### config.mk
export PLATFORM = asap7
export DESIGN_NAME = user_mem_ctrl
export DESIGN_NICKNAME = d
export VERILOG_FILES = /design/src/rtl/user_mem_ctrl.sv
export SDC_FILE = /design/constraint.sdc
export NUM_CORES = 1
export LEC_CHECK = 0
export BUFFER_PORTS_ARGS = -buffer_cell BUFx4_ASAP7_75t_R
export CAP_MARGIN = 30
export CORE_UTILIZATION = 50
export CORNER = BC
export DETAILED_ROUTE_END_ITERATION = 8
export PLACE_DENSITY_LB_ADDON = 0.08
export SLEW_MARGIN = 20
export SYNTH_ARGS = -nofsm -noshare
export SYNTH_HDL_FRONTEND = slang
export SYNTH_SLANG_ARGS = --single-unit
### constraint.sdc
# times in ps, capacitances in fF
create_clock -name clk -period 420 [get_ports clk]
set_clock_uncertainty 15 [all_clocks]
set_input_delay 84 -clock clk [delete_from_list [all_inputs] [get_ports clk]]
set_output_delay 84 -clock clk [all_outputs]
set_load 0.5 [all_outputs]
### src/rtl/user_mem_ctrl.sv
// Command sequencer in front of the per-user height/weight store: serialises host reads, writes and
// full-store weight scans. Optional define USER_MEM_ACTIVE_COUNT_EN adds a nonzero-weight user count to scan responses.
module user_mem_ctrl #(
   parameter int NUM_USERS = 32,
   parameter int IDX_W     = 5,
   parameter int DATA_W    = 12,
   parameter int SUM_W     = 17
) (
   input  logic              clk,
   input  logic              rst,
   input  logic              cmd_valid,
   output logic              cmd_ready,
   input  logic [1:0]        cmd_op,
   input  logic [IDX_W-1:0]  cmd_index,
   input  logic [DATA_W-1:0] cmd_data,
   output logic              rsp_valid,
   input  logic              rsp_ready,
   output logic [DATA_W-1:0] rsp_height,
   output logic [DATA_W-1:0] rsp_weight,
   output logic [SUM_W-1:0]  rsp_sum,
   output logic [IDX_W:0]    rsp_count,
   output logic              busy,
   output logic              mem_we_height,
   output logic              mem_we_weight,
   output logic [IDX_W-1:0]  mem_user_index,
   output logic [DATA_W-1:0] mem_data_in,
   input  logic [DATA_W-1:0] mem_height_out,
   input  logic [DATA_W-1:0] mem_weight_out
);

   typedef enum logic [2:0] {
      S_IDLE,
      S_WRITE,
      S_READ,
      S_SCAN,
      S_RESP
   } state_t;

   localparam logic [1:0] OP_READ  = 2'b00;
   localparam logic [1:0] OP_WR_H  = 2'b01;
   localparam logic [1:0] OP_WR_W  = 2'b10;
   localparam logic [1:0] OP_SCAN  = 2'b11;

   state_t              r_state;
   state_t              w_state_next;
   logic [1:0]          r_op;
   logic [IDX_W-1:0]    r_index;
   logic [DATA_W-1:0]   r_data;
   logic [IDX_W-1:0]    r_scan_idx;
   logic [SUM_W-1:0]    r_acc;
   logic [DATA_W-1:0]   r_rsp_height;
   logic [DATA_W-1:0]   r_rsp_weight;
   logic [SUM_W-1:0]    r_rsp_sum;
   logic                w_accept;
   logic                w_scan_last;
   logic [SUM_W-1:0]    w_acc_next;

   assign w_accept    = cmd_valid & cmd_ready;
   assign w_scan_last = (r_scan_idx == IDX_W'(NUM_USERS - 1));
   assign w_acc_next  = r_acc + SUM_W'(mem_weight_out);

   // cmd_ready is gated by rst so nothing is accepted while reset is held.
   assign cmd_ready  = (r_state == S_IDLE) & ~rst;
   assign busy       = (r_state != S_IDLE);
   assign rsp_valid  = (r_state == S_RESP);
   assign rsp_height = r_rsp_height;
   assign rsp_weight = r_rsp_weight;
   assign rsp_sum    = r_rsp_sum;

   always_ff @(posedge clk or posedge rst) begin
      if (rst) begin
         r_state <= S_IDLE;
      end else begin
         r_state <= w_state_next;
      end
   end

   always_comb begin
      w_state_next = r_state;
      case (r_state)
         S_IDLE: begin
            if (w_accept) begin
               case (cmd_op)
                  OP_READ: w_state_next = S_READ;
                  OP_SCAN: w_state_next = S_SCAN;
                  default: w_state_next = S_WRITE;
               endcase
            end
         end
         S_WRITE: w_state_next = S_IDLE;
         S_READ:  w_state_next = S_RESP;
         S_SCAN: begin
            if (w_scan_last) begin
               w_state_next = S_RESP;
            end
         end
         S_RESP: begin
            if (rsp_ready) begin
               w_state_next = S_IDLE;
            end
         end
         default: w_state_next = S_IDLE;
      endcase
   end

   // Store-side drive is purely a function of state, so reset forces every enable low at once.
   always_comb begin
      mem_we_height  = 1'b0;
      mem_we_weight  = 1'b0;
      mem_user_index = '0;
      mem_data_in    = '0;
      case (r_state)
         S_WRITE: begin
            mem_we_height  = (r_op == OP_WR_H);
            mem_we_weight  = (r_op == OP_WR_W);
            mem_user_index = r_index;
            mem_data_in    = r_data;
         end
         S_READ: begin
            mem_user_index = r_index;
         end
         S_SCAN: begin
            mem_user_index = r_scan_idx;
         end
         default: begin
         end
      endcase
   end

   always_ff @(posedge clk or posedge rst) begin
      if (rst) begin
         r_op         <= '0;
         r_index      <= '0;
         r_data       <= '0;
         r_scan_idx   <= '0;
         r_acc        <= '0;
         r_rsp_height <= '0;
         r_rsp_weight <= '0;
         r_rsp_sum    <= '0;
      end else begin
         case (r_state)
            S_IDLE: begin
               if (w_accept) begin
                  r_op       <= cmd_op;
                  r_index    <= cmd_index;
                  r_data     <= cmd_data;
                  r_scan_idx <= '0;
                  r_acc      <= '0;
               end
            end
            S_READ: begin
               r_rsp_height <= mem_height_out;
               r_rsp_weight <= mem_weight_out;
               r_rsp_sum    <= '0;
            end
            S_SCAN: begin
               r_acc <= w_acc_next;
               if (w_scan_last) begin
                  r_rsp_sum    <= w_acc_next;
                  r_rsp_height <= '0;
                  r_rsp_weight <= '0;
               end else begin
                  r_scan_idx <= r_scan_idx + 1'b1;
               end
            end
            default: begin
            end
         endcase
      end
   end

`ifdef USER_MEM_ACTIVE_COUNT_EN
   logic [IDX_W:0] r_cnt;
   logic [IDX_W:0] r_rsp_count;
   logic [IDX_W:0] w_cnt_next;

   assign w_cnt_next = r_cnt + {{IDX_W{1'b0}}, (mem_weight_out != '0)};
   assign rsp_count  = r_rsp_count;

   always_ff @(posedge clk or posedge rst) begin
      if (rst) begin
         r_cnt       <= '0;
         r_rsp_count <= '0;
      end else begin
         case (r_state)
            S_IDLE: begin
               if (w_accept) begin
                  r_cnt <= '0;
               end
            end
            S_READ: begin
               r_rsp_count <= '0;
            end
            S_SCAN: begin
               r_cnt <= w_cnt_next;
               if (w_scan_last) begin
                  r_rsp_count <= w_cnt_next;
               end
            end
            default: begin
            end
         endcase
      end
   end
`else
   assign rsp_count = '0;
`endif

endmodule

; ---- After elaboration in Yosys (flattened, before gate mapping)
; Cells that the tools add are included.
[totals]
register_bits = 85
inputBits = 47
out_inout_bits = 69
wordCells = 56
[op_classes]
addsub = 2
eq_ne = 12
muxes = 19
n_bitwise = 3
reduce_logical = 11
[op_table]
columns = operator, n
row1 = $pmux 17 s2, 2
row2 = $pmux 12 s2, 2
row3 = $mux 17, 2
row4 = $mux 12, 2
row5 = $pmux 5 s2, 2
row6 = $add 17x12->17, 1
row7 = $pmux 3 s4, 1
row8 = $mux 5, 2
row9 = $mux 3, 3
row10 = $eq 3x2->1 const B, 2
row11 = $ne 2x2->1 const B, 3
row12 = $reduce_and 2->1, 3
row13 = $reduce_and 3->1, 2
row14 = $add 5x1->5 const B, 1
row15 = $eq 5x5->1 const B, 1
row16 = $eq 2x2->1 const B, 2
row17 = $pmux 2 s2, 1
row18 = $reduce_bool 2->1, 2
row19 = $eq 3x1->1 const B, 1
row20 = $eq 3x3->1 const B, 1
row21 = $logic_not 3->1, 1
row22 = $reduce_bool 3->1, 1
row23 = $and 1x1->1, 2
row24 = $eq 2x1->1 const B, 1
row25 = 5 further kinds, 6

; ---- Logic depth before layout (Yosys ltp)
; Gate-level depths: netlist of run 1.
[logic_depth]
ltp_word = 5
depth_mapped = 10
depth_no_buf = 10

; ---- Worst setup path before layout of run 1
; OpenSTA, ideal clock, no wires.
[synth_path]
path_kind = input-to-reg
from = input rst
to = register r_acc[6]
setup_time_ps = 5.4
t_arrival_ps = 400.8
path_slack_ps = -1.2
cell_stages = 7
n_path_buf = 2
cell_sequence = INVx1 > AND3x1 > BUFx2 > OR2x2 > BUFx2 > OAI21x1 > AO21x1
[synth_between]
elab_chain_cells = 5
[synth_lines]
columns = item, line
row1 = start: declaration, 10  ; input logic rst,
row2 = $not 1->1, 63  ; assign cmd_ready = (r_state == S_IDLE) & ~rst;
row3 = $and 1x1->1, 63
row4 = $and 1x1->1, 58  ; assign w_accept = cmd_valid & cmd_ready;
row5 = $ne 2x2->1 (no source line), -
row6 = $reduce_and 2->1 (no source line), -
row7 = end signal: assignment, 157  ; r_acc <= w_acc_next;
row8 = end: declaration, 50  ; logic [SUM_W-1:0] r_acc;
; Every way passes these cells.
; A chain may end at the register's enable or synchronous reset.

; ---- Final worst setup path of run 1
[layout_path]
from = register r_state[2]
to = output mem_user_index[1]
[layout_between]
elab_chain_cells = 3
[layout_lines]
columns = item, line
row1 = start: declaration, 44  ; state_t r_state;
row2 = start signal: assignment, 74  ; r_state <= w_state_next;
row3 = $eq 3x1->1 or $eq 3x2->1 (tied branches), 112  ; case (r_state)
row4 = $reduce_or 2->1 (no source line), -
row5 = $pmux 5 s2 *, 112
row6 = end: declaration, 25  ; output logic [IDX_W-1:0] mem_user_index,
; Every way passes the cells marked *; elsewhere a longest branch is shown, timed or not.

==> summary.txt, run 1 <==
Outcome -> finished clean
Fmax -> 2550 MHz
Drt wl/cell -> 1.89 um
CTS buffer count -> 9
CP Capture Type -> output port
Synth async-reset ratio -> 100%
DIE WIDTH -> 13.8 um
DRC violations left -> 0
Post-synth cell types -> 37
Power share of the combinational group -> 38.2%
Post-synthesis cell area -> 69.2 um2
IO Pins -> 116
Average vias per placed instance -> 6.72
Mapped Cells -> 461
Port buffer count -> 109
Crit-path cells -> AND3x1 > NOR2x1 > OAI22x1 > BUFx4
Largest net degree at the start of global routing -> 72
Crit path max fanout -> 25
CP Data Arrival Time -> 293 ps
Hold slack -> 23.4 ps
Slew Viols, Final -> 0
Syn Area/Cell -> 0.150 um2
Pwr Total -> 0.937 mW
Fin util -> 63.7%
Starting Density -> 50.9%
Sw Pwr -> 0.295 mW
Yosys warning count -> 1
Slowest stage delay, CP -> 86 ps
Power share of the sequential group -> 40.4%
Final wirelength -> 1380 um
Root buf cell -> BUFx4
Die Y -> 13.8 um
PwrDens -> 10800 nW/um2
Clock Power Share -> 21.4%
RSZ-0062 raised after global routing -> no
WS Path Type -> reg -> out
Tcrit/Tclk final -> 93.3%
Worst Hold Class -> reg -> reg
Clk buf depth -> 2
Htree depth -> 3
First-pass GRT wire length -> 2290 um
Worst slew pin tran -> 171 ps
CTS tree -> built
Drt initial violations -> 103
Slew HR -> 46.5%
Internal -> 0.642 mW
Via count -> 4934
Clock sink count -> 85
Core box area -> 136 um2
Clock Latency Late Sink -> 49 ps
# hold bufs at CTS -> 0
Commonest cells after routing, fill and taps aside -> 118 x BUFx4, 85 x DFFASRHQNx1, 85 x TIEHIx1, 68 x INVx1, 34 x AO22x1
DRT Pass-1 Iters -> 4
Startpoint Class -> register
Row cnt -> 43
ANT nets after route -> 0
GRT Overall Usage -> 9.29%
Post-CTS Resized -> 0
M4 usage -> 3.42%
Hold Vio Cnt, Final -> 0
Clock transition at path regs -> 20 ps
# diodes -> 0
Routability Congestion -> 0.583
M3 GRT Util -> 18.1%
Area growth syn-to-layout -> 25.2%
Most common cell after layout, fill and taps aside -> BUFx4
CP max-delay cell -> DFFASRHQNx1
Post-CTS Repair Setup Buffers -> 0
Max-cap violation count -> 0
Setup Viol. Count Final -> 0
Peak VDD IR -> 0.00459 V
Top Family by Delay on Critical Path -> simple AND/OR/NAND/NOR gates
WP data required -> 321 ps
Post-route setup TNS -> 0 ps
Placed wire-length estimate -> 1010 um
Fin crit period -> 392 ps
Total Die Area -> 189 um2
#FFs+latches synth -> 85
Number of global-route vias before repair -> 4683
GRT overflow -> 0
Crit path buf inv count -> 1
Sw frac -> 31.5%
Final Non-Filler Cells -> 734
Leak -> 43.8 nW
Post-synthesis sequential area ratio -> 46.6%
M2 GRT Util -> 20.4%
Layout Nets -> 691
Post-synth top flop -> DFFASRHQNx1
Busiest grt layer -> M2
Dpl cells -> 718
Share of layout cells above drive strength 1 -> 37.2%
layer usage:
metal	routed length, um	vias up	part of all wire (%)
M1	-	1811	-
M2	509	2749	37
M3	677	302	49
M4	135	72	9.8
M5	62	0	4.5
M6	0	0	0
M7	0	-	0
flip-flops by register name, indices dropped and copies added (netlist names):
signal,cells
r_data,12
r_state,3
r_acc,17
r_op,2
rsp_weight,12
r_index,5
rsp_sum,17
rsp_height,12
r_scan_idx,5
metrics by stage:
step / worst slack (ps) / instance area [um2]
3_3_place_gp: 86.4 / 84.8
2_1_floorplan: 97.4 / 73.1
6_report: 28.3 / 86.6
3_5_place_dp: 84.2 / 84.8
5_1_grt: 17.4 / 86.6
4_1_cts: 27.7 / 86.6
power groups by stage:
stage	registers (mW)	clock network, mW	logic [mW]
floorplan	0.378	0	0.233
finish	0.379	0.201	0.358
global placement	0.386	0	0.356
global route	0.383	0.214	0.376
CTS	0.379	0.203	0.361
detailed placement	0.386	0	0.358
synth_stat cells, types with 9 or more instances:
cell | number | area, um2
AND2x2 | 23 | 2.01
AND3x1 | 19 | 1.66
AO21x1 | 16 | 1.40
AO22x1 | 34 | 4.46
AO32x1 | 12 | 1.40
BUFx2 | 29 | 2.11
DFFASRHQNx1 | 85 | 32.2
INVx1 | 69 | 3.02
NAND2x1 | 25 | 2.19
NOR2x1 | 19 | 1.66
OA21x2 | 26 | 2.65
OAI21x1 | 11 | 1.28
OAI22x1 | 9 | 1.31
OR2x2 | 11 | 0.962
XNOR2x2 | 22 | 3.53
cell type report:
cell class | count | area, um2
clock inverters | 4 | 0.350
multi-input cells | 272 | 31.4
well taps | 86 | 2.51
tie cells | 91 | 3.98
fillers | 721 | 49.4
repair buffers | 113 | 11.5
inverters | 71 | 3.16
flip-flops and latches | 85 | 32.2
clock buffers | 12 | 1.46
cell families (layout without fill, tap and decap cells):
family	count (synthesis)	in the layout	synth area share (%)
xor gates and xnor gates	29	29	6.74
and+or+nand+nor	108	108	13.8
buffers and inverters	102	200	7.94
DFF	85	85	46.6
AOI/OAI and AO/OA	132	132	24.1
other	2	91	0.126
adders and majority gates	3	3	0.674
worst paths after layout:
check                      slack, ps                   start                   endpoint  depth (start not counted)
max reg2reg                       95  r_state[0]$_DFFE_PP0P_     rsp_sum[0]$_DFFE_PP0P_                          6
min reg2reg                       23  rsp_sum[1]$_DFFE_PP0P_     rsp_sum[1]$_DFFE_PP0P_                          1
min in group asynchronous         33                     rst      r_data[0]$_DFFE_PP0P_                          2
max in group asynchronous        267                     rst  r_scan_idx[2]$_DFFE_PP0P_                          3
min                               23  rsp_sum[1]$_DFFE_PP0P_     rsp_sum[1]$_DFFE_PP0P_                          1
max                               28  r_state[2]$_DFFE_PP0P_          mem_user_index[1]                          4
worst reg2reg max path, delay by kind of cell, from the launching register on:
kind,cells,stage delay [ps]
compound gates,2,78
buf+inv,1,41
flops,1,56
simple gates,3,121
(Power assumes the default switching activity.)
==> run 2, diff against run 1 <==
Settings changed: CORE_UTILIZATION 50 to 47.
==> summary.txt, run 2 (same netlist as run 1, synthesis figures left out) <==
Post-CTS Repair Setup Buffers -> 0 (unchanged)
Clock Latency Late Sink -> 48 ps (was 49 ps)
Tcrit/Tclk final -> 84.0% (was 93.3%)
M4 WL -> 149 um (was 135 um)
Max-cap violation count -> 0 (unchanged)
PwrDens -> 10600 nW/um2 (was 10800 nW/um2)
GRT overflow -> 0 (unchanged)
Post-CTS Resized -> 0 (unchanged)
Post-route setup TNS -> 0 ps (unchanged)
DRT Pass-1 Iters -> 4 (unchanged)
Most common cell after layout, fill and taps aside -> BUFx4 (unchanged)
Via count -> 4875 (was 4934)
Clock sink count -> 85 (unchanged)
Final wirelength -> 1390 um (was 1380 um)
Area growth syn-to-layout -> 25.5% (was 25.2%)
First-pass GRT wire length -> 2290 um (about the same)
Average vias per placed instance -> 6.61 (was 6.72)
Die Y -> 14.1 um (was 13.8 um)
CP Capture Type -> output port (unchanged)
DRT M2 WL -> 526 um (was 509 um)
WP data required -> 321 ps (about the same)
Commonest cells after routing, fill and taps aside -> 118 x BUFx4, 85 x DFFASRHQNx1, 85 x TIEHIx1, 68 x INVx1, 34 x AO22x1 (unchanged)
CTS buffer count -> 9 (unchanged)
Port buffer count -> 109 (unchanged)
Outcome -> finished clean (unchanged)
# diodes -> 0 (unchanged)
Leak -> 44.0 nW (was 43.8 nW)
IO Pins -> 116 (unchanged)
WS Path Type -> reg -> out (unchanged)
Htree depth -> 3 (unchanged)
Starting Density -> 48.2% (was 50.9%)
Slew HR -> 59.9% (was 46.5%)
Worst slew pin tran -> 128 ps (was 171 ps)
Root buf cell -> BUFx4 (unchanged)
# hold bufs at CTS -> 0 (unchanged)
M3 WL -> 653 um (was 677 um)
Slowest stage delay, CP -> 87 ps (was 86 ps)
Drt wl/cell -> 1.88 um (was 1.89 um)
Row cnt -> 44 (was 43)
Largest net degree at the start of global routing -> 49 (was 72)
Clock transition at path regs -> 19 ps (was 20 ps)
Clk buf depth -> 2 (unchanged)
DRC violations left -> 0 (unchanged)
Share of layout cells above drive strength 1 -> 37.4% (was 37.2%)
CP Data Arrival Time -> 254 ps (was 293 ps)
Crit-path cells -> INVx1 > OR3x1 > NOR2x1 > BUFx4 (was AND3x1 > NOR2x1 > OAI22x1 > BUFx4)
Total Die Area -> 200 um2 (was 189 um2)
Final worst slack -> 67.4 ps (was 28.3 ps)
Number of global-route vias before repair -> 4807 (was 4683)
Hold Vio Cnt, Final -> 0 (unchanged)
Setup Viol. Count Final -> 0 (unchanged)
Slew Viols, Final -> 0 (unchanged)
Peak VDD IR -> 0.00234 V (was 0.00459 V)
Routability Congestion -> 0.573 (was 0.583)
GRT Overall Usage -> 9.02% (was 9.29%)
DIE WIDTH -> 14.1 um (was 13.8 um)
Crit path max fanout -> 18 (was 25)
Fmax -> 2840 MHz (was 2550 MHz)
Core box area -> 144 um2 (was 136 um2)
Layout Nets -> 693 (was 691)
Placed wire-length estimate -> 1020 um (was 1010 um)
CP max-delay cell -> DFFASRHQNx1 (unchanged)
Worst Hold Class -> reg -> reg (unchanged)
RSZ-0062 raised after global routing -> no (unchanged)
Fin crit period -> 353 ps (was 392 ps)
Startpoint Class -> register (unchanged)
ANT nets after route -> 0 (unchanged)
DP Worst Slack -> 96.8 ps (was 84.2 ps)
Drt initial violations -> 133 (was 103)
CTS tree -> built (unchanged)
run 2: cell count changes in the layout (fill, tap and decap cells not counted), sizes merged:
cell  change
BUF       +3
INV       -1
run 2: final cells by class:
type,count,area [um2]
clock buffer,13,1.41
clock inverter,3,0.233
fill,785,56.8
inverter,71,3.16
multi-input combinational,272,31.4
sequential,85,32.2
tap,88,2.57
tie,91,3.98
timing repair buffer,115,11.9
run 2: path summary, 6_finish.rpt:
check | from | end | slack [ps] | cells past startpoint
max in group asynchronous | rst | rsp_height[3]$_DFFE_PP0P_ | 256 | 4
max | r_state[2]$_DFFE_PP0P_ | mem_data_in[8] | 67 | 4
min reg2reg | rsp_sum[1]$_DFFE_PP0P_ | rsp_sum[1]$_DFFE_PP0P_ | 23 | 1
min in group asynchronous | rst | r_data[5]$_DFFE_PP0P_ | 35 | 2
max reg2reg | r_state[0]$_DFFE_PP0P_ | rsp_height[0]$_DFFE_PP0P_ | 104 | 5
min | rsp_sum[1]$_DFFE_PP0P_ | rsp_sum[1]$_DFFE_PP0P_ | 23 | 1
run 2: critical path: cells and delay by family (launching register included):
kind | cells | cell delay [ps]
buffers and inverters | 2 | 39
DFF | 1 | 87
and+or+nand+nor | 2 | 73
run 2: layer usage:
metal / GRT usage [%] / vias up
M1: - / 1816
M2: 19.6 / 2710
M3: 17.6 / 285
M4: 3.66 / 62
M5: 3.53 / 2
M6: 0 / 0
M7: 0 / -
run 2: per-stage QoR:
step                area [um2]  power (mW)  util, %  instances  hold slack (ps)
global route              86.9       0.957     60.4        738             24.3
global placement          84.9       0.740     59.1        721             23.4
CTS                       86.9       0.928     60.4        738             23.6
floorplan                 73.1       0.611        -        550             21.9
detailed placement        85.2       0.744     59.3        722             23.5
finish                    86.9       0.921     60.4        738             23.4
run 2: report_power, final:
group          total, mW  switching, mW  internal, mW
clock network      0.185          0.102        0.0824
logic              0.358          0.143         0.215
registers          0.378         0.0427         0.336
total              0.921          0.288         0.633
==> run 3, diff against run 2 <==
Clock period 420 ps to 280 ps, I/O delays scaled along.
==> summary.txt, run 3 (same netlist as run 1, synthesis figures left out) <==
PwrDens -> 15800 nW/um2 (was 10600 nW/um2)
CP Data Arrival Time -> 294 ps (was 254 ps)
Slew HR -> 71.8% (was 59.9%)
Outcome -> finished clean (unchanged)
Hold Vio Cnt, Final -> 0 (unchanged)
Worst Hold Class -> in -> async (was reg -> reg)
Starting Density -> 48.2% (unchanged)
Drt wl/cell -> 1.92 um (was 1.88 um)
Port buffer count -> 109 (unchanged)
Clock transition at path regs -> 18 ps (was 19 ps)
Sw frac -> 30.8% (was 31.2%)
Number of global-route vias before repair -> 4744 (was 4807)
# diodes -> 0 (unchanged)
GRT Overall Usage -> 9.17% (was 9.02%)
Drt initial violations -> 155 (was 133)
Most frequent CP cell -> AO32x1
Leak -> 46.2 nW (was 44.0 nW)
Peak VDD IR -> 0.00391 V (was 0.00234 V)
Root buf cell -> BUFx4 (unchanged)
Crit path buf inv count -> 2 (unchanged)
Post-route setup TNS -> 0 ps (unchanged)
WP data required -> 299 ps (was 321 ps)
WS Path Type -> reg -> reg (was reg -> out)
Internal -> 0.969 mW (was 0.633 mW)
Power share of the combinational group -> 39.6% (was 38.8%)
Core box area -> 144 um2 (unchanged)
ANT nets after route -> 0 (unchanged)
First-pass GRT wire length -> 2320 um (was 2290 um)
Setup Viol. Count Final -> 0 (unchanged)
Fin util -> 61.5% (was 60.4%)
Slew Viols, Final -> 0 (unchanged)
RSZ-0062 raised after global routing -> yes (was no)
Total Die Area -> 200 um2 (unchanged)
GRT overflow -> 0 (unchanged)
Max-cap violation count -> 0 (unchanged)
DIE WIDTH -> 14.1 um (unchanged)
Slowest stage delay, CP -> 50 ps (was 87 ps)
Layout Nets -> 706 (was 693)
Clock Power Share -> 20.1% (about the same)
Via count -> 4930 (was 4875)
DRC violations left -> 0 (unchanged)
Commonest cells after routing, fill and taps aside -> 118 x BUFx4, 85 x DFFASRHQNx1, 85 x TIEHIx1, 67 x INVx1, 34 x AO22x1 (was 118 x BUFx4, 85 x DFFASRHQNx1, 85 x TIEHIx1, 68 x INVx1, 34 x AO22x1)
Final wirelength -> 1430 um (was 1390 um)
Largest net degree at the start of global routing -> 49 (unchanged)
# hold bufs at CTS -> 0 (unchanged)
IO Pins -> 116 (unchanged)
Average vias per placed instance -> 6.59 (was 6.61)
Fin crit period -> 275 ps
Worst slew pin tran -> 90.2 ps (was 128 ps)
Area growth syn-to-layout -> 27.7% (was 25.5%)
Row cnt -> 44 (unchanged)
Share of layout cells above drive strength 1 -> 39.2% (was 37.4%)
Fill cell count -> 817 (was 785)
Fmax -> 3640 MHz
Crit path max fanout -> 3 (was 18)
Clock Latency Late Sink -> 48 ps (about the same)
Crit-path cells -> INVx2 > AND2x4 > FAx1 > INVx1 > OA211x2 > OA31x2 > OR2x2 > AO32x1 > XOR2x2 > AO32x1 (was INVx1 > OR3x1 > NOR2x1 > BUFx4)
Top Family by Delay on Critical Path -> compound AO/OA/AOI/OAI gates (was flip-flops)
Startpoint Class -> register (unchanged)
Power share of the sequential group -> 40.3% (was 41.1%)
CTS tree -> built (unchanged)
Routability Congestion -> 0.581 (was 0.573)
CTS buffer count -> 9 (unchanged)
Placed wire-length estimate -> 1060 um (was 1020 um)
Die Y -> 14.1 um (unchanged)
CP max-delay cell -> DFFASRHQNx1 (unchanged)
Sw Pwr -> 0.431 mW (was 0.288 mW)
Most common cell after layout, fill and taps aside -> BUFx4 (unchanged)
Clk buf depth -> 2 (unchanged)
DP Worst Slack -> -11.0 ps (was 96.8 ps)
CP Capture Type -> register (was output port)
Tcrit/Tclk final -> 98.1%
Final worst slack -> 5.22 ps (was 67.4 ps)
Htree depth -> 3 (unchanged)
Clock sink count -> 85 (unchanged)
DRT Pass-1 Iters -> 4 (unchanged)
-- run 3: changes by cell type in the layout (fill, tap and decap cells not counted), sizes merged --
| cell | before | now |
|---|---|---|
| INV | 74 | 72 |
| BUF | 128 | 140 |
-- run 3: repair_timing --
| item | in CTS | in global routing |
|---|---|---|
| endpoints found under the setup margin | 17 | 9 |
| pin swaps | 1 | 3 |
| setup buffers | 3 | 2 |
| gates resized for setup | 2 | 6 |
-- run 3: power groups by stage --
stage / Sequential, mW / Combinational (mW) / Clock (mW)
floorplan: 0.567 / 0.350 / 0
global placement: 0.573 / 0.543 / 0
detailed placement: 0.574 / 0.549 / 0
CTS: 0.564 / 0.554 / 0.286
global route: 0.570 / 0.582 / 0.298
finish: 0.564 / 0.554 / 0.281
-- run 3: stage by stage --
step           power [mW]  hold slack [ps]  std cells  instance area (um2)
2_1_floorplan       0.916             21.9        550                 73.1
3_3_place_gp         1.12             23.3        729                 85.7
3_5_place_dp         1.12             23.6        730                 86.0
4_1_cts              1.40             3.25        746                 87.9
5_1_grt              1.45             2.70        748                 88.4
6_report             1.40             3.95        748                 88.4
-- run 3: metal layers --
metal / GRT usage [%] / up-vias / routed length [um]
M7: 0 / - / 0
M6: 0 / 0 / 0
M5: 3.46 / 0 / 59
M4: 3.50 / 59 / 169
M3: 17.5 / 288 / 669
M2: 20.8 / 2744 / 536
M1: - / 1839 / -
-- run 3: worst paths after layout --
kind,start,endpoint,slack [ps],cells after the start
setup / recovery,r_acc[0]$_DFFE_PP0P_,r_acc[10]$_DFFE_PP0P_,5,10
hold / removal,rst,r_state[2]$_DFFE_PP0P_,4,2
setup reg to reg,r_acc[0]$_DFFE_PP0P_,r_acc[10]$_DFFE_PP0P_,5,10
hold reg to reg,rsp_sum[0]$_DFFE_PP0P_,rsp_sum[0]$_DFFE_PP0P_,24,1
max in group asynchronous,rst,rsp_weight[4]$_DFFE_PP0P_,145,4
min in group clk,mem_height_out[8],rsp_height[8]$_DFFE_PP0P_,8,2
-- run 3: layout make-up --
| type | count | area, um2 | area share [%] |
|---|---|---|---|
| Tie cell | 91 | 3.98 | 4.50 |
| Clock buffer | 12 | 1.50 | 1.70 |
| Inverter | 71 | 3.19 | 3.61 |
| Timing Repair Buffer | 128 | 13.1 | 14.8 |
| Sequential cell | 85 | 32.2 | 36.5 |
| Tap cell | 88 | 2.57 | 2.90 |
| Multi-Input combinational cell | 272 | 31.8 | 35.9 |
| Clock inverter | 1 | 0.0729 | 0.0825 |
-- run 3: worst reg2reg max path, stage delays in order (launching register included) --
cell and delay [ps]:
DFFASRHQNx1 50, INVx2 11, AND2x4 18, FAx1 19
INVx1 12, OA211x2 32, OA31x2 20, OR2x2 19
AO32x1 22, XOR2x2 26, AO32x1 18
